Note: the PDK is modified. The flow below ran on IHP SG13G2 with a modified .lib file, in which the cells' delays, pin capacitances and power were randomly rescaled. The results are therefore not those of the original IHP SG13G2. The other PDK files (.lef, .gds, wire RC) are unchanged.

$ cat src/rtl/disp_scan_mux.sv
// ---------------------------------------------------------------------------
// disp_scan_mux
//
// Time-multiplexed scanner for a bank of common-anode 7-segment digits.
// A shadow register captures valor_i on carga_i so the displayed value stays
// stable while the source changes. A prescaler advances the digit index once
// every PRESCALE cycles. The selected nibble and its anode enable are then
// presented on registered outputs. Optional leading-zero blanking keeps the
// anodes of blank digits inactive. Digit 0 is never blanked.
//
// Ports
//   clk_i          : system clock, rising edge
//   rst_n_i        : asynchronous active-low reset
//   valor_i        : value to display, nibble k = digit k (digit 0 rightmost)
//   carga_i        : load strobe, valor_i -> shadow on every edge it is 1
//   habilita_i     : scan enable, 0 freezes the scan and blanks all anodes
//   blank_ceros_i  : 1 = suppress leading zeros
//   digito_o       : nibble of the selected digit (to the hex decoder)
//   anodos_o       : one-hot digit enable, polarity set by ANODE_ACT_LOW
//   tick_o         : one-cycle pulse on each digit advance
//
// Handshake: there is no valid/ready pair. carga_i is a level-sampled strobe.
// The captured value is seen on the outputs one edge after the capture edge.
// ---------------------------------------------------------------------------
module disp_scan_mux #(
  parameter int NUM_DIGITS    = 4,
  parameter int PRESCALE      = 50000,
  parameter bit ANODE_ACT_LOW = 1'b1
) (
  input  logic                    clk_i,
  input  logic                    rst_n_i,
  input  logic [4*NUM_DIGITS-1:0] valor_i,
  input  logic                    carga_i,
  input  logic                    habilita_i,
  input  logic                    blank_ceros_i,
  output logic [3:0]              digito_o,
  output logic [NUM_DIGITS-1:0]   anodos_o,
  output logic                    tick_o
);

  localparam int CW = $clog2(PRESCALE);
  localparam int IW = $clog2(NUM_DIGITS);

  localparam logic [CW-1:0]         CNT_LAST = CW'(PRESCALE - 1);
  localparam logic [IW-1:0]         IDX_LAST = IW'(NUM_DIGITS - 1);
  localparam logic [NUM_DIGITS-1:0] AN_OFF   = {NUM_DIGITS{ANODE_ACT_LOW}};

  logic [4*NUM_DIGITS-1:0] shadow_q, shadow_d;
  logic [CW-1:0]           cnt_q, cnt_d;
  logic [IW-1:0]           idx_q, idx_d;
  logic                    tick_q, tick_d;
  logic [3:0]              digito_q, digito_d;
  logic [NUM_DIGITS-1:0]   anodos_q, anodos_d;

  logic [NUM_DIGITS-1:0]   onehot;
  logic [NUM_DIGITS-1:0]   blank_vec;
  logic                    zero_run;
  logic                    sel_blank;
  logic [3:0]              nib_sel;

  // Digit selection and leading-zero detection. Walking from the most
  // significant digit down, zero_run stays 1 while every nibble seen so far
  // is zero. So blank_vec[k] marks digits whose nibbles k..top are all zero.
  always_comb begin
    nib_sel   = 4'h0;
    onehot    = '0;
    blank_vec = '0;
    zero_run  = 1'b1;
    for (int k = NUM_DIGITS - 1; k >= 0; k--) begin
      zero_run = zero_run & (shadow_q[4*k +: 4] == 4'h0);
      if (k != 0) begin
        blank_vec[k] = blank_ceros_i & zero_run;
      end
      if (idx_q == IW'(k)) begin
        nib_sel   = shadow_q[4*k +: 4];
        onehot[k] = 1'b1;
      end
    end
    sel_blank = |(blank_vec & onehot);
  end

  // Next-state logic. Outputs use the current idx and shadow values, so the
  // outputs lag both by one cycle.
  always_comb begin
    shadow_d = carga_i ? valor_i : shadow_q;
    cnt_d    = cnt_q;
    idx_d    = idx_q;
    tick_d   = 1'b0;
    if (habilita_i) begin
      if (cnt_q == CNT_LAST) begin
        cnt_d  = '0;
        idx_d  = (idx_q == IDX_LAST) ? '0 : idx_q + 1'b1;
        tick_d = 1'b1;
      end else begin
        cnt_d  = cnt_q + 1'b1;
      end
    end
    digito_d = nib_sel;
    if (habilita_i && !sel_blank) begin
      anodos_d = ANODE_ACT_LOW ? ~onehot : onehot;
    end else begin
      anodos_d = AN_OFF;
    end
  end

  always_ff @(posedge clk_i or negedge rst_n_i) begin
    if (!rst_n_i) begin
      shadow_q <= '0;
      cnt_q    <= '0;
      idx_q    <= '0;
      tick_q   <= 1'b0;
      digito_q <= 4'h0;
      anodos_q <= AN_OFF;
    end else begin
      shadow_q <= shadow_d;
      cnt_q    <= cnt_d;
      idx_q    <= idx_d;
      tick_q   <= tick_d;
      digito_q <= digito_d;
      anodos_q <= anodos_d;
    end
  end

  assign digito_o = digito_q;
  assign anodos_o = anodos_q;
  assign tick_o   = tick_q;

endmodule

$ cat config.mk
export PLATFORM = ihp-sg13g2
export DESIGN_NAME = disp_scan_mux
export DESIGN_NICKNAME = d
export VERILOG_FILES = /design/src/rtl/disp_scan_mux.sv
export SDC_FILE = /design/constraint.sdc
export NUM_CORES = 1
export LEC_CHECK = 0
export BUFFER_PORTS_ARGS = -buffer_cell sg13g2_buf_2
export CORE_MARGIN = 20
export CORE_UTILIZATION = 52
export DETAILED_ROUTE_END_ITERATION = 6
export GPL_TIMING_DRIVEN = 0
export LIB_FILES = /design/modified/sg13g2_stdcell_typ_1p20V_25C.lib
export PLACE_DENSITY = 0.76
export REMOVE_ABC_BUFFERS = 1
export SLEW_MARGIN = 10
export SYNTH_ARGS = -nofsm -noshare
export SYNTH_HDL_FRONTEND = slang
export SYNTH_SLANG_ARGS = --single-unit
$ cat constraint.sdc
create_clock -name clk_i -period 5.1 [get_ports clk_i]
set_input_delay 0.51 -clock clk_i [delete_from_list [all_inputs] [get_ports clk_i]]
set_output_delay 0.51 -clock clk_i [all_outputs]
set_load 0.05 [all_outputs]
$ cat ihp-sg13g2_excerpts/config.mk
# From ihp-sg13g2/config.mk (excerpt)
# A value set with ?= is a default, which the design's own settings replace.
export DONT_USE_CELLS += \
sg13g2_lgcp_1 \
sg13g2_sighold \
sg13g2_slgcp_1 \
sg13g2_dfrbp_2
export IO_PLACER_V ?= Metal2
export IO_PLACER_H ?= Metal3
export MIN_ROUTING_LAYER    ?= Metal2
export MAX_ROUTING_LAYER    ?= Metal5
$ cat ihp-sg13g2_excerpts/tech.lef
# From ihp-sg13g2/lef/sg13g2_tech.lef (excerpt)
LAYER Metal1
  TYPE ROUTING ;
  DIRECTION HORIZONTAL ;
  PITCH 0.42 ;
  WIDTH 0.16 ;
END Metal1
LAYER Metal2
  TYPE ROUTING ;
  DIRECTION VERTICAL ;
  PITCH 0.48 ;
  WIDTH 0.20 ;
END Metal2
LAYER Metal3
  TYPE ROUTING ;
  DIRECTION HORIZONTAL ;
  PITCH 0.42 ;
  WIDTH 0.20 ;
END Metal3
LAYER Metal4
  TYPE ROUTING ;
  DIRECTION VERTICAL ;
  PITCH 0.48 ;
  WIDTH 0.20 ;
END Metal4
LAYER Metal5
  TYPE ROUTING ;
  DIRECTION HORIZONTAL ;
  PITCH 0.42 ;
  WIDTH 0.20 ;
END Metal5
# From ihp-sg13g2/lef/sg13g2_stdcell.lef (excerpt)
SITE CoreSite
  CLASS CORE ;
  SIZE 0.48 BY 3.78 ;
END CoreSite
$ cat ihp-sg13g2_excerpts/setRC.tcl
# From ihp-sg13g2/setRC.tcl (excerpt)
# Resistance in kohm and capacitance in pF, per um of wire. Final timing uses extracted values instead.
set_layer_rc -layer Metal2 -resistance 2.53519E-03 -capacitance 1.69121E-04
set_layer_rc -layer Metal3 -resistance 1.54329E-03 -capacitance 1.82832E-04
set_layer_rc -layer Metal4 -resistance 6.31424E-04 -capacitance 1.66454E-04
set_layer_rc -layer Metal5 -resistance 6.84051E-04 -capacitance 8.57431E-05
set_wire_rc -signal -resistance 2.07259E-03 -capacitance 1.73072E-04
set_wire_rc -clock -resistance 2.48603E-03 -capacitance 1.44812E-04
$ cat ihp-sg13g2_excerpts/modified/cells.lib
/* Modified .lib (not the original IHP SG13G2 values) */
/* An excerpt, not the whole library; the values are the modified ones that the flow read. It holds,
   for a selection of cell families, the type with the most total area after synthesis of the first
   run. It also covers part of the worst setup path after layout of the first run. Some of that
   path's arcs have their delay table, with only the index points near the path's slews and loads.
   Of an arc's conditions, only those that set its delay on the path are kept. Further tables are
   examples, with their first few index points only. Other cells, attributes and tables are omitted.
   */
/* /design/modified/sg13g2_stdcell_typ_1p20V_25C.lib (modified) */
library (sg13g2_stdcell_typ_1p20V_25C) {
  delay_model : table_lookup;
  capacitive_load_unit (1,pf);
  leakage_power_unit : "1pW";
  time_unit : "1ns";
  voltage_unit : "1V";
  nom_voltage : 1.2;
  power_lut_template (POWER_7x7ds1) {
    variable_1 : input_transition_time;
    variable_2 : total_output_net_capacitance;
  }
  lu_table_template (TIMING_DELAY_7x7ds1) {
    variable_1 : input_net_transition;
    variable_2 : total_output_net_capacitance;
  }
  power_lut_template (passive_POWER_7x1ds1) {
    variable_1 : input_transition_time;
  }
  cell (sg13g2_a21oi_1) {
    area : 9.072;
    cell_leakage_power : 122.49;
    pin (Y) {
      direction : "output";
      function : "!((A1*A2)+B1)";
      max_capacitance : 0.3;
      timing () {
        related_pin : "A1";
        timing_sense : negative_unate;
        timing_type : combinational;
        cell_rise (TIMING_DELAY_7x7ds1) {
          index_1 ("0.0186, 0.0966");
          index_2 ("0.001, 0.0234, 0.039");
          values ( \
            "0.0576995, 0.219805, 0.330545", \
            "0.0893568, 0.259729, 0.370991" \
          );
        }
      }
    }
    pin (A1) {
      direction : "input";
      capacitance : 0.00289336;
    }
    pin (A2) {
      direction : "input";
      capacitance : 0.00292751;
    }
    pin (B1) {
      direction : "input";
      capacitance : 0.00276316;
    }
  }
  cell (sg13g2_and3_1) {
    area : 12.7008;
    pin (X) {
      direction : "output";
      function : "(A*B*C)";
      max_capacitance : 0.3;
      timing () {
        related_pin : "C";
        timing_sense : positive_unate;
        timing_type : combinational;
        cell_rise (TIMING_DELAY_7x7ds1) {
          index_1 ("0.3294, 0.6408, 1.263");
          index_2 ("0.001, 0.0234, 0.039");
          values ( \
            "0.304392, 0.437146, 0.510175", \
            "0.3798, 0.522918, 0.596642", \
            "0.476606, 0.6435, 0.719235" \
          );
        }
      }
    }
    pin (A) {
      direction : "input";
      capacitance : 0.00301751;
    }
    pin (B) {
      direction : "input";
      capacitance : 0.00299215;
    }
    pin (C) {
      direction : "input";
      capacitance : 0.00300175;
    }
  }
  cell (sg13g2_and4_1) {
    area : 14.5152;
    cell_leakage_power : 110.894;
    pin (X) {
      direction : "output";
      function : "(A*B*C*D)";
      max_capacitance : 0.3;
    }
    pin (A) {
      direction : "input";
      capacitance : 0.00282003;
    }
    pin (B) {
      direction : "input";
      capacitance : 0.00296999;
    }
    pin (C) {
      direction : "input";
      capacitance : 0.00296452;
    }
    pin (D) {
      direction : "input";
      capacitance : 0.00297399;
    }
  }
  cell (sg13g2_buf_1) {
    area : 7.2576;
    cell_leakage_power : 73.9124;
    pin (X) {
      direction : "output";
      function : "A";
      max_capacitance : 0.3;
      timing () {
        related_pin : "A";
        timing_sense : positive_unate;
        timing_type : combinational;
        cell_rise (TIMING_DELAY_7x7ds1) {
          index_1 ("0.0186, 0.0966");
          index_2 ("0.039, 0.0648, 0.108");
          values ( \
            "0.177958, 0.258517, 0.393085", \
            "0.21602, 0.296453, 0.431227" \
          );
        }
      }
    }
    pin (A) {
      direction : "input";
      capacitance : 0.00310084;
    }
  }
  cell (sg13g2_dfrbpq_1) {
    area : 48.9888;
    cell_leakage_power : 367.572;
    pin (Q) {
      direction : "output";
      function : "IQ";
      max_capacitance : 0.3;
      timing () {
        related_pin : "CLK";
        timing_sense : non_unate;
        timing_type : rising_edge;
        cell_rise (TIMING_DELAY_7x7ds1) {
          index_1 ("0.0186, 0.0966, 0.174");
          index_2 ("0.001, 0.0234, 0.039");
          values ( \
            "0.168817, 0.23928, 0.286062", \
            "0.209394, 0.280478, 0.327385", \
            "0.237116, 0.30807, 0.354965" \
          );
        }
      }
    }
    pin (CLK) {
      direction : "input";
      capacitance : 0.00396064;
      internal_power () {
        rise_power (passive_POWER_7x1ds1) {
          index_1 ("0.0186, 0.0966");
          values ( \
            "0.0125934, 0.012153" \
          );
        }
      }
    }
    pin (D) {
      direction : "input";
      capacitance : 0.00203006;
    }
    pin (RESET_B) {
      direction : "input";
      capacitance : 0.00727392;
    }
    ff (IQ,IQN) {
      clear : "RESET_B'";
      clocked_on : "CLK";
      next_state : "D";
    }
  }
  cell (sg13g2_inv_1) {
    area : 5.4432;
    cell_leakage_power : 53.5527;
    pin (Y) {
      direction : "output";
      function : "!(A)";
      max_capacitance : 0.3;
      timing () {
        related_pin : "A";
        timing_sense : negative_unate;
        timing_type : combinational;
        cell_rise (TIMING_DELAY_7x7ds1) {
          index_1 ("0.0186, 0.0966, 0.174");
          index_2 ("0.001, 0.0234, 0.039");
          values ( \
            "0.031464, 0.129892, 0.19605", \
            "0.0609451, 0.19489, 0.263683", \
            "0.0756727, 0.246376, 0.323193" \
          );
        }
      }
    }
    pin (A) {
      direction : "input";
      capacitance : 0.00392841;
    }
  }
  cell (sg13g2_mux2_1) {
    area : 18.144;
    cell_leakage_power : 197.071;
    pin (X) {
      direction : "output";
      function : "(!S*A0)+(S*A1)";
      max_capacitance : 0.3;
      timing () {
        related_pin : "A0";
        timing_sense : positive_unate;
        timing_type : combinational;
        cell_rise (TIMING_DELAY_7x7ds1) {
          index_1 ("0.0186, 0.0966, 0.174");
          index_2 ("0.001, 0.0234, 0.039");
          values ( \
            "0.157858, 0.298964, 0.387659", \
            "0.228818, 0.370589, 0.459476", \
            "0.277105, 0.420661, 0.509834" \
          );
        }
      }
      internal_power () {
        related_pin : "S";
        rise_power (POWER_7x7ds1) {
          index_1 ("0.0186, 0.0966");
          index_2 ("0.001, 0.0234, 0.039");
          values ( \
            "0.00889523, 0.00926822, 0.00929517", \
            "0.00880572, 0.0091598, 0.00921703" \
          );
        }
      }
    }
    pin (A0) {
      direction : "input";
      capacitance : 0.0030308;
    }
    pin (A1) {
      direction : "input";
      capacitance : 0.00314422;
    }
    pin (S) {
      direction : "input";
      capacitance : 0.00550484;
    }
  }
  cell (sg13g2_nand2_1) {
    area : 7.2576;
    cell_leakage_power : 82.0581;
    pin (Y) {
      direction : "output";
      function : "!(A*B)";
      max_capacitance : 0.3;
    }
    pin (A) {
      direction : "input";
      capacitance : 0.00291479;
    }
    pin (B) {
      direction : "input";
      capacitance : 0.0030079;
    }
  }
  cell (sg13g2_nand4_1) {
    area : 10.8864;
    pin (Y) {
      direction : "output";
      function : "!(A*B*C*D)";
      max_capacitance : 0.3;
      timing () {
        related_pin : "D";
        timing_sense : negative_unate;
        timing_type : combinational;
        cell_fall (TIMING_DELAY_7x7ds1) {
          index_1 ("0.0966, 0.174, 0.3294, 0.6408");
          index_2 ("0.0234, 0.039, 0.0648");
          values ( \
            "0.345082, 0.491345, 0.732798", \
            "0.372989, 0.519892, 0.761308", \
            "0.421278, 0.571875, 0.815069", \
            "0.502629, 0.663545, 0.917169" \
          );
        }
      }
    }
    pin (A) {
      direction : "input";
      capacitance : 0.00289974;
    }
    pin (B) {
      direction : "input";
      capacitance : 0.00304044;
    }
    pin (C) {
      direction : "input";
      capacitance : 0.00305936;
    }
    pin (D) {
      direction : "input";
      capacitance : 0.00302933;
    }
  }
  cell (sg13g2_nor3_2) {
    area : 16.3296;
    pin (Y) {
      direction : "output";
      function : "!(A+B+C)";
      max_capacitance : 0.6;
      timing () {
        related_pin : "B";
        timing_sense : negative_unate;
        timing_type : combinational;
        cell_rise (TIMING_DELAY_7x7ds1) {
          index_1 ("0.6408, 1.263");
          index_2 ("0.001, 0.0468, 0.078");
          values ( \
            "0.27448, 0.872244, 1.16839", \
            "0.339836, 1.11111, 1.46552" \
          );
        }
      }
    }
    pin (A) {
      direction : "input";
      capacitance : 0.00858194;
    }
    pin (B) {
      direction : "input";
      capacitance : 0.00857018;
    }
    pin (C) {
      direction : "input";
      capacitance : 0.00830206;
    }
  }
  cell (sg13g2_nor4_1) {
    area : 10.8864;
    cell_leakage_power : 93.7761;
    pin (Y) {
      direction : "output";
      function : "!(A+B+C+D)";
      max_capacitance : 0.3;
    }
    pin (A) {
      direction : "input";
      capacitance : 0.00445026;
    }
    pin (B) {
      direction : "input";
      capacitance : 0.00447447;
    }
    pin (C) {
      direction : "input";
      capacitance : 0.00442877;
    }
    pin (D) {
      direction : "input";
      capacitance : 0.00422056;
    }
  }
  cell (sg13g2_o21ai_1) {
    area : 9.072;
    cell_leakage_power : 143.103;
    pin (Y) {
      direction : "output";
      function : "!((A1+A2)*B1)";
      max_capacitance : 0.3;
      timing () {
        related_pin : "A1";
        timing_sense : negative_unate;
        timing_type : combinational;
        cell_rise (TIMING_DELAY_7x7ds1) {
          index_1 ("0.0186, 0.0966, 0.174");
          index_2 ("0.001, 0.0234");
          values ( \
            "0.108952, 0.364512", \
            "0.155418, 0.417332", \
            "0.185631, 0.462537" \
          );
        }
      }
    }
    pin (A1) {
      direction : "input";
      capacitance : 0.0034727;
    }
    pin (A2) {
      direction : "input";
      capacitance : 0.00344082;
    }
    pin (B1) {
      direction : "input";
      capacitance : 0.00330592;
    }
  }
  cell (sg13g2_or4_1) {
    area : 14.5152;
    cell_leakage_power : 80.6709;
    pin (X) {
      direction : "output";
      function : "(A+B+C+D)";
      max_capacitance : 0.3;
      timing () {
        related_pin : "A";
        timing_sense : positive_unate;
        timing_type : combinational;
        cell_rise (TIMING_DELAY_7x7ds1) {
          index_1 ("0.0186, 0.0966");
          index_2 ("0.001, 0.0234, 0.039");
          values ( \
            "0.0736295, 0.149538, 0.1977", \
            "0.120587, 0.196329, 0.244507" \
          );
        }
      }
    }
    pin (A) {
      direction : "input";
      capacitance : 0.00253609;
    }
    pin (B) {
      direction : "input";
      capacitance : 0.00244721;
    }
    pin (C) {
      direction : "input";
      capacitance : 0.0024151;
    }
    pin (D) {
      direction : "input";
      capacitance : 0.00233464;
    }
  }
  cell (sg13g2_xnor2_1) {
    area : 14.5152;
    cell_leakage_power : 144.128;
    pin (Y) {
      direction : "output";
      function : "!(A^B)";
      max_capacitance : 0.3;
      internal_power () {
        related_pin : "B";
        rise_power (POWER_7x7ds1) {
          index_1 ("0.0186, 0.0966");
          index_2 ("0.001, 0.0234, 0.039");
          values ( \
            "0.00628418, 0.00625806, 0.00611549", \
            "0.0060178, 0.00614234, 0.00611208" \
          );
        }
      }
    }
    pin (A) {
      direction : "input";
      capacitance : 0.0075332;
    }
    pin (B) {
      direction : "input";
      capacitance : 0.00681834;
    }
  }
  cell (sg13g2_xor2_1) {
    area : 14.5152;
    pin (X) {
      direction : "output";
      function : "(A^B)";
      max_capacitance : 0.3;
      timing () {
        related_pin : "B";
        timing_sense : positive_unate;
        timing_type : combinational;
        when : "!A";
        cell_rise (TIMING_DELAY_7x7ds1) {
          index_1 ("0.0966, 0.174, 0.3294");
          index_2 ("0.001, 0.0234");
          values ( \
            "0.133782, 0.298413", \
            "0.16061, 0.325337", \
            "0.200219, 0.365351" \
          );
        }
      }
    }
    pin (A) {
      direction : "input";
      capacitance : 0.00769866;
    }
    pin (B) {
      direction : "input";
      capacitance : 0.00688172;
    }
  }
}
The following results are with the modified .lib, not the original.
# Word-level counts from Yosys, hierarchy flattened
# Index checks and enable logic that the tools add are counted.
dict set report word_totals {
  regBits 43
  inputBits 21
  output_inout_bits 9
  word_cells 40
}
dict set report classes {
  n_addsub 2
  eq_ne 4
  mux 13
  bitwise 7
  reduce_logical 8
}
# op n
set ops {}
lappend ops {{$mux 4} 5}
lappend ops {{$add 16x1->16 const B} 1}
lappend ops {{$eq 16x16->1 const B} 1}
lappend ops {{$mux 16} 1}
lappend ops {{$logic_not 4->1} 3}
lappend ops {{$mux 1} 6}
lappend ops {{$and 1x1->1} 5}
lappend ops {{$and 4x4->4} 1}
lappend ops {{$eq 2x2->1 const B} 2}
lappend ops {{$not 4->4} 1}
lappend ops {{$reduce_or 4->1} 1}
lappend ops {{$add 2x1->2 const B} 1}
lappend ops {{$eq 2x1->1 const B} 1}
lappend ops {{$logic_not 2->1} 1}
lappend ops {{$mux 2} 1}
lappend ops {{$reduce_and 2->1} 1}
lappend ops {{$logic_and 1x1->1} 1}
lappend ops {{$logic_not 1->1} 1}

# Logic depth before layout (Yosys ltp)
# Gate-level depths: netlist of the first run.
dict set report depth {
  depth_word 9
  ltp_mapped 5
  ltp_nobuf 4
}

# Worst setup path before layout of the first run
# No wires, ideal clock.
dict set report synth_timing {
  kind {in2reg}
  startpoint {input port habilita_i}
  endpoint {register cnt_q[12]}
  setup_time_ns 0.140
  arrival_ns 1.612
  required_time_ns 4.960
  setup_slack_ns 3.348
  path_stages 5
  path_cell_list {nand4_1 buf_1 nor3_2 and3_1 xor2_1}
}
# item line
set synth_rtl {}
lappend synth_rtl {{from (decl)} 34} ;# input logic habilita_i,
lappend synth_rtl {{to (signal assigned)} 116} ;# cnt_q <= cnt_d;
lappend synth_rtl {{to (decl)} 49} ;# logic [CW-1:0] cnt_q, cnt_d;

# The excerpt's cells in the synthesized netlist of the first run
# cell_type n area_um2
set synth_cells_by_type {}
lappend synth_cells_by_type {dfrbpq_1 43 2106.5}
lappend synth_cells_by_type {mux2_1 16 290.3}
lappend synth_cells_by_type {xnor2_1 12 174.2}
lappend synth_cells_by_type {nand2_1 12 87.1}
lappend synth_cells_by_type {nand4_1 6 65.3}
lappend synth_cells_by_type {nor4_1 5 54.4}
lappend synth_cells_by_type {inv_1 9 49.0}
lappend synth_cells_by_type {xor2_1 3 43.5}
lappend synth_cells_by_type {buf_1 5 36.3}
lappend synth_cells_by_type {o21ai_1 4 36.3}
lappend synth_cells_by_type {nor3_2 2 32.7}
lappend synth_cells_by_type {and4_1 2 29.0}
lappend synth_cells_by_type {or4_1 2 29.0}
lappend synth_cells_by_type {a21oi_1 2 18.1}
lappend synth_cells_by_type {and3_1 1 12.7}
lappend synth_cells_by_type {{other types (9)} 27 368.3}
lappend synth_cells_by_type {total 151 3432.8}

# Cell delays on the worst setup path of the routed design of the first run
# Extracted parasitics: loads include the wires, and delays are computed at the effective capacitance, not at the whole load.
dict set report layout_launch {
  kind {in2reg}
  port_arrival_ns 0.5100
}
# cell_type pins edge_in_out wire_delay_in_ns in_slew_ns output_load_pF cell_delay_ns t_out_ns
set layout_arcs {}
lappend layout_arcs {buf_2 A->X rise->rise 0.0001 0.0001 0.0125 0.0725 0.5826}
lappend layout_arcs {buf_1 A->X rise->rise 0.0001 0.0396 0.0427 0.1996 0.7823}
lappend layout_arcs {nand4_1 D->Y rise->fall 0.0003 0.2004 0.0508 0.6381 1.4207}
lappend layout_arcs {nor3_2 B->Y fall->rise 0.0012 0.6766 0.0222 0.5602 1.9821}
lappend layout_arcs {and3_1 C->X rise->rise 0.0002 0.4755 0.0105 0.3978 2.3801}
lappend layout_arcs {xor2_1 B->X rise->rise 0.0002 0.1086 0.0031 0.1536 2.5339}
dict set report layout_capture {
  arrival_ns 2.5339
  required_time_ns 5.2476
  setup_slack_ns 2.7137
}

The following results are with the modified .lib, not the original.
==> impl_results.md, run 1 <==
- Kind of cell with the highest combined delay on the critical path: simple AND/OR/NAND/NOR gates
- Synthesized cell area: 0.00343 mm^2
- Setup CP Type: in2reg
- First-pass GRT wire length: 8.62 mm
- Placeable core area: 0.00610 mm^2
- Area taken by multi-input logic gates: 0.00124 mm^2
- Placer Congestion: 0.511
- Maximum clock skew at final layout: 0.00911 ns
- DRT antenna net count: 0
- Global-route track usage on Metal2: 13.7%
- Type of destination of the critical path: register
- Total Die Area: 0.0147 mm^2
- Number of nets in the layout: 219
- Metal4 Usage GRT: 0%
- Count of max-cap constraint violations: 0
- CTS clk-pin slew, worst paths: 0.06 ns
- Num ports: 30
- CTS tree: built
- Max IR drop VDD: 1070 uV
- CP max stage delay: 0.64 ns
- Number of hold buffers added after CTS: 0
- Antenna violations before repair: 0
- Core Util, Final: 64.0%
- Most numerous cell in the Yosys netlist: dfrbpq_1
- Crit path cell chain: buf_2 -> buf_1 -> nand4_1 -> nor3_2 -> and3_1 -> xor2_1
- CTS sink count: 43
- Drt initial violations: 55
- Max-fanout violation count: 0
- Global routing Metal3 resource utilization: 8.95%
- Final Routed Wirelength: 5.42 mm
- Hold Path Stages: 2
- Fmax achieved: 419 MHz
- Share of layout cells above drive strength 1: 20.4%
- Post-synthesis cell type count: 24
- Pin count of the biggest net entering global routing: 9
- Routed via count: 1,271
- Warnings from Yosys: 1
- Mapped Avg Cell Area: 22.7 um^2
- Normalized max-slew margin: 73.0%
- Tap Cells: 0
- Tmin final: 2.39 ns
- Number of buffer and inverter instances along the worst setup path: 2
- Arrival time at the worst endpoint: 2.53 ns
- Max Root-Sink Buffers: 2
- Slew at the pin closest to its max-slew limit: 0.677 ns
- Final cycle utilization of the critical path: 46.8%
- Cell depth of the worst flop-to-flop path: 4
- Kind of path behind the tightest hold check: reg2reg
- Leading post-synthesis cells by instance count: dfrbpq_1, mux2_1, nand2_1, xnor2_1, inv_1
- Global Route Usage Sum: 5.52%
- Total count of max-transition violations in the final report: 0
- Inserted Clock Buffers: 9
- Final setup viols: 0
- Level count of the clock H-tree: 3
- Share of the yosys chip area belonging to registers: 61.4%
- Synthesized instance count: 151
- Critical path data required time: 5.25 ns
- HPWL after detailed placement: 4.25 mm
- Setup TNS: 0 ns
- Post-CTS setup buffer count: 0
- Dominant register cell in the synthesized netlist: dfrbpq_1
- Area taken by flip-flops and latches: 0.00211 mm^2
- Flip-flop and latch count after synthesis: 43
- Chip height: 121 um
- Count of buffers from port buffering: 29
- Total of cells resized after clock tree synthesis: 0
- Synth area leader: dfrbpq_1
- Diodes inserted: 0
- Slowest cell on the critical path: nand4_1
- Number of core rows: 20
- Layout area overhead: 13.7%
- Total stage count of the critical path: 6
- PD cells: 229 mW/mm^2
- Cells taking the most area after synthesis: dfrbpq_1, mux2_1, xnor2_1
- Largest fanout on the critical path: 8
- Die width: 121 um
- Clock root cell: buf_4
- Share of the synthesized area in the top cell type: 61.4%
- Outcome: completed
- Count of fill cells added during filler insertion: 288
- Cell leakage power: 130 nW
- Wirelength per Cell: 26.9 um
- Flop-to-flop setup slack: 2.99 ns
- Type of origin of the critical path: primary input
- Number of iterations in the first detailed-routing pass: 4
- Total overflow reported by the global router: 0
- Vias per std cell: 6.32
- Via count of the first global-routing pass: 1,338
- GRT Max-Usage Layer: Metal2
- Number of design rule violations left after detail routing: 0
- Clock latency of the later-clocked register in the worst-skew pair: 0.29 ns
- Initial core utilization: 56.3%
- RSZ-0062 raised after global routing: no
- Number of hold-slack violations in the final timing report: 0
logic make-up after synthesis:
family | Yosys count | share of synthesized area (%)
buffers and inverters | 14 | 2.48
AND/OR/NAND/NOR | 53 | 15.3
multiplexers | 20 | 12.9
AO/OA/AOI/OAI | 6 | 1.59
XOR/XNOR | 15 | 6.34
flip-flops | 43 | 61.4
flip-flops by register name, indices dropped and copies added (netlist names):
register / flops
idx_q: 2
tick_o: 1
anodos_o: 4
shadow_q: 16
cnt_q: 16
digito_o: 4
path summary, 6_finish.rpt:
kind                                     to       start
worst min-delay path            anodos_o[1]    idx_q[0]
worst max-delay path              cnt_q[12]  habilita_i
max in group asynchronous       digito_o[1]     rst_n_i
worst min register to register  anodos_o[1]    idx_q[0]
worst max register to register    cnt_q[12]    cnt_q[1]
min in group asynchronous          cnt_q[7]     rst_n_i
cell type report:
| class | instances | area share [%] |
|---|---|---|
| flip-flops and latches | 43 | 53.9 |
| multi-input cells | 94 | 31.8 |
| repair buffers | 41 | 8.97 |
| clock buffers | 9 | 3.35 |
| inverters | 9 | 1.25 |
| clock inverters | 5 | 0.697 |
worst min-delay path: stages (launching register included):
cell and delay, ns:
dfrbpq_1 0.22, nand3b_1 0.06, a21oi_1 0.04
layout by cell type, fill, tap and decap left out, types with 5 or more instances in the layout:
cell / n
dfrbpq_1: 43
buf_2: 29
mux2_1: 16
inv_1: 14
nand2_1: 12
xnor2_1: 12
buf_1: 12
buf_4: 9
nor2_1: 6
nand4_1: 6
nor4_1: 5
through the flow:
stage	hold WS (ns)	std cells	setup WS [ns]	total power, W	instance area [um^2]
after CTS	0.348	201	2.75	0.000895	3900
after floorplan	0.320	146	3.09	0.000679	3400
after global routing	0.374	201	2.55	0.000921	3900
final	0.352	201	2.71	0.000892	3900
after global placement	0.333	175	2.72	0.000708	3660
after detailed placement	0.322	187	2.45	0.000717	3750
power breakdown:
part	total [W]	internal [W]	switching [W]
clock network	0.000183	0.0000868	0.0000957
logic	0.0000910	0.0000392	0.0000518
registers	0.000619	0.000583	0.0000355
total	0.000892	0.000709	0.000183
routing by layer:
| layer | up-vias | routed length (um) |
|---|---|---|
| Metal1 | 671 | - |
| Metal2 | 584 | 2830 |
| Metal3 | 14 | 2500 |
| Metal4 | 2 | 79 |
| Metal5 | - | 8 |
(Power assumes the default switching activity.)
==> run 2, diff against run 1 <==
- CORE_UTILIZATION: 52 -> 50
- PLACE_DENSITY: 0.76 -> 0.77
- clock period: 5.1 -> 2 ns (I/O delays scaled with it)
The following results are with the modified .lib, not the original.
==> impl_results.md, run 2 (same netlist as run 1, synthesis figures left out) <==
- Outcome: completed
- Antenna violations before repair: 0 (unchanged)
- Drt initial violations: 79 (+44%)
- Routed via count: 1,323 (+4.1%)
- Most common cell after layout, fill and taps aside: dfrbpq_1
- Count of buffers from port buffering: 29 (unchanged)
- Slew at the pin closest to its max-slew limit: 0.480 ns (-0.196 ns)
- Largest fanout on the critical path: 7 (-1)
- Startpoint of the most critical register-to-register path: cnt_q[4]
- Die width: 123 um (+1.3%)
- Switching fraction of total power: 20.5% (-0.048 points)
- Cell leakage power: 149 nW (+15%)
- Max Root-Sink Buffers: 2 (unchanged)
- Reg2Reg Capture Point: cnt_q[12]
- Total placed cells including tap cells: 188 (+0.53%)
- CTS clk-pin slew, worst paths: 0.06 ns (about the same)
- Largest registers: cnt_q (16), shadow_q (16)
- Kind of path behind the tightest hold check: in2reg
- Diodes inserted: 0 (unchanged)
- Type of origin of the critical path: register
- Flop-to-flop setup slack: 0.24 ns (-2.75 ns)
- Number of iterations in the first detailed-routing pass: 4 (unchanged)
- DR WL Metal4: 131 um (+66%)
- Vias per std cell: 6.39 (+1.1%)
- Number of hold buffers added after CTS: 0 (unchanged)
- Length of routed wiring on Metal2: 2.93 mm (+3.7%)
- Clock latency of the later-clocked register in the worst-skew pair: 0.29 ns (about the same)
- Final cycle utilization of the critical path: 88.0%
- Max-fanout violation count: 0 (unchanged)
- Fmax achieved: 568 MHz
- Tmin final: 1.76 ns
- Proportion of power drawn by the clock network: 20.1% (-0.4 points)
- Clock root cell: buf_4
- Final setup viols: 0 (unchanged)
- Inserted Clock Buffers: 9 (unchanged)
- Layout area overhead: 15.3%
- Hold Path Stages: 2 (unchanged)
- PD cells: 577 mW/mm^2 (+150%)
- Share of layout cells above drive strength 1: 20.8% (+0.37 points)
- CTS sink count: 43 (unchanged)
- Post-Place Cell Area: 0.00375 mm^2 (+0.19%)
- Num ports: 30 (unchanged)
- Detailed-routed wire length on Metal3: 2.42 mm (-3.0%)
- Cell depth of the worst flop-to-flop path: 4 (unchanged)
- Setup CP Type: reg2reg
- Type of destination of the critical path: register
- Normalized max-slew margin: 80.9% (+7.8 points)
- CP startpoint: cnt_q[4]
- P_int: 0.00182 W (+160%)
- Final Routed Wirelength: 5.50 mm (+1.5%)
- Number of design rule violations left after detail routing: 0 (unchanged)
- Final cell area excluding filler cells: 0.00396 mm^2 (+1.3%)
- Total Die Area: 0.0151 mm^2 (+2.7%)
- Startpoint of the worst hold path: habilita_i
- Arrival time at the worst endpoint: 1.91 ns (-0.62 ns)
- Total of cells resized after clock tree synthesis: 0 (unchanged)
- Setup Slack @ Placement: -0.344 ns (-2.79 ns)
- Net switching power figure: 0.000467 W (+160%)
- Non-filler instance count after layout: 207 (+3.0%)
- Total overflow reported by the global router: 0 (unchanged)
- Part of the total power dissipated in combinational logic: 10.6% (+0.4 points)
- Placeable core area: 0.00655 mm^2 (+7.5%)
- Crit path cell chain: nand4_1 -> nor3_2 -> and3_1 -> xor2_1
- Number of hold-slack violations in the final timing report: 0 (unchanged)
- Pin count of the biggest net entering global routing: 9 (unchanged)
- DRT antenna net count: 0 (unchanged)
- CP max stage delay: 0.42 ns (-0.22 ns)
- Total count of max-transition violations in the final report: 0 (unchanged)
- Min-Delay Endpoint: anodos_o[3]
- RSZ-0062 raised after global routing: no
- Chip height: 123 um (+1.3%)
- Placer Congestion: 0.513 (+0.37%)
- Final hold slack: 0.176 ns (-0.176 ns)
- Wirelength per Cell: 26.5 um (-1.5%)
- Initial core utilization: 52.4% (-3.9 points)
- Maximum clock skew at final layout: 0.00964 ns (+0.000532 ns)
- Count of max-cap constraint violations: 0 (unchanged)
- Global Route Usage Sum: 5.30% (-0.22 points)
- Slowest cell on the critical path: nor3_2
- Final setup margin: 0.240 ns (-2.47 ns)
- Highest-count cells in the layout ignoring fill and taps: dfrbpq_1, buf_2, mux2_1, buf_1, inv_1
- Number of nets in the layout: 225 (+2.7%)
- Tap Cells: 0 (unchanged)
- Level count of the clock H-tree: 3 (unchanged)
- Via count of the first global-routing pass: 1,410 (+5.4%)
- Max IR drop VDD: 2740 uV (+160%)
- First-pass GRT wire length: 8.77 mm (+1.8%)
- HPWL after detailed placement: 4.18 mm (-1.6%)
- Sequential share of power: 69.2% (about the same)
- Number of core rows: 21 (+5.0%)
- Critical path data required time: 2.15 ns (-3.10 ns)
- CTS tree: built
==> run 2: layout make-up <==
cell class,instances,area [um^2]
repair buffers,47,403
fillers,331,2600
flip-flops and latches,43,2110
multi-input cells,94,1240
inverters,9,49.0
clock buffers,9,131
clock inverters,5,27.2
==> run 2: power by group through the flow <==
stage | combinational [W] | sequential [W] | clock [W]
finish | 0.000243 | 0.00158 | 0.000459
global route | 0.000264 | 0.00159 | 0.000501
CTS | 0.000242 | 0.00158 | 0.000468
detailed placement | 0.000230 | 0.00160 | 0
global placement | 0.000213 | 0.00159 | 0
floorplan | 0.000144 | 0.00159 | 0
==> run 2: layer usage <==
| layer | vias to the layer above | part of all wire, % | global-route usage (%) |
|---|---|---|---|
| Metal1 | 676 | - | - |
| Metal2 | 610 | 53 | 13.3 |
| Metal3 | 33 | 44 | 8.49 |
| Metal4 | 4 | 2.4 | 0 |
| Metal5 | - | 0.13 | 0 |
==> run 2: what timing repair did <==
action | in CTS | in global routing
setup buffers | 3 | 2
pin swaps | 1 | 1
endpoints found under the setup margin | 2 | 6
==> run 2: critical path: cells and delay by family, from the launching register on <==
| kind | cells | cell delay, ns |
|---|---|---|
| simple gates | 3 | 1.16 |
| flops | 1 | 0.30 |
| xor+xnor | 1 | 0.15 |
==> run 2: metrics by stage <==
stage          util [%]  setup TNS (ns)  total power [W]
2_1_floorplan         -               0          0.00173
3_3_place_gp       55.8          -0.175          0.00180
3_5_place_dp       57.3           -1.29          0.00183
4_1_cts            60.1               0          0.00229
5_1_grt            60.4               0          0.00235
6_report           60.4               0          0.00228
==> run 2: worst max-delay path by stage <==
stage,end,slack (ns),cells past startpoint
final,cnt_q[12],0.24,4
after floorplan,cnt_q[12],0.27,4
after global placement,cnt_q[12],-0.11,5
after CTS,cnt_q[14],0.007,4
after detailed placement,cnt_q[14],-0.34,6
after global routing,cnt_q[14],0.02,4
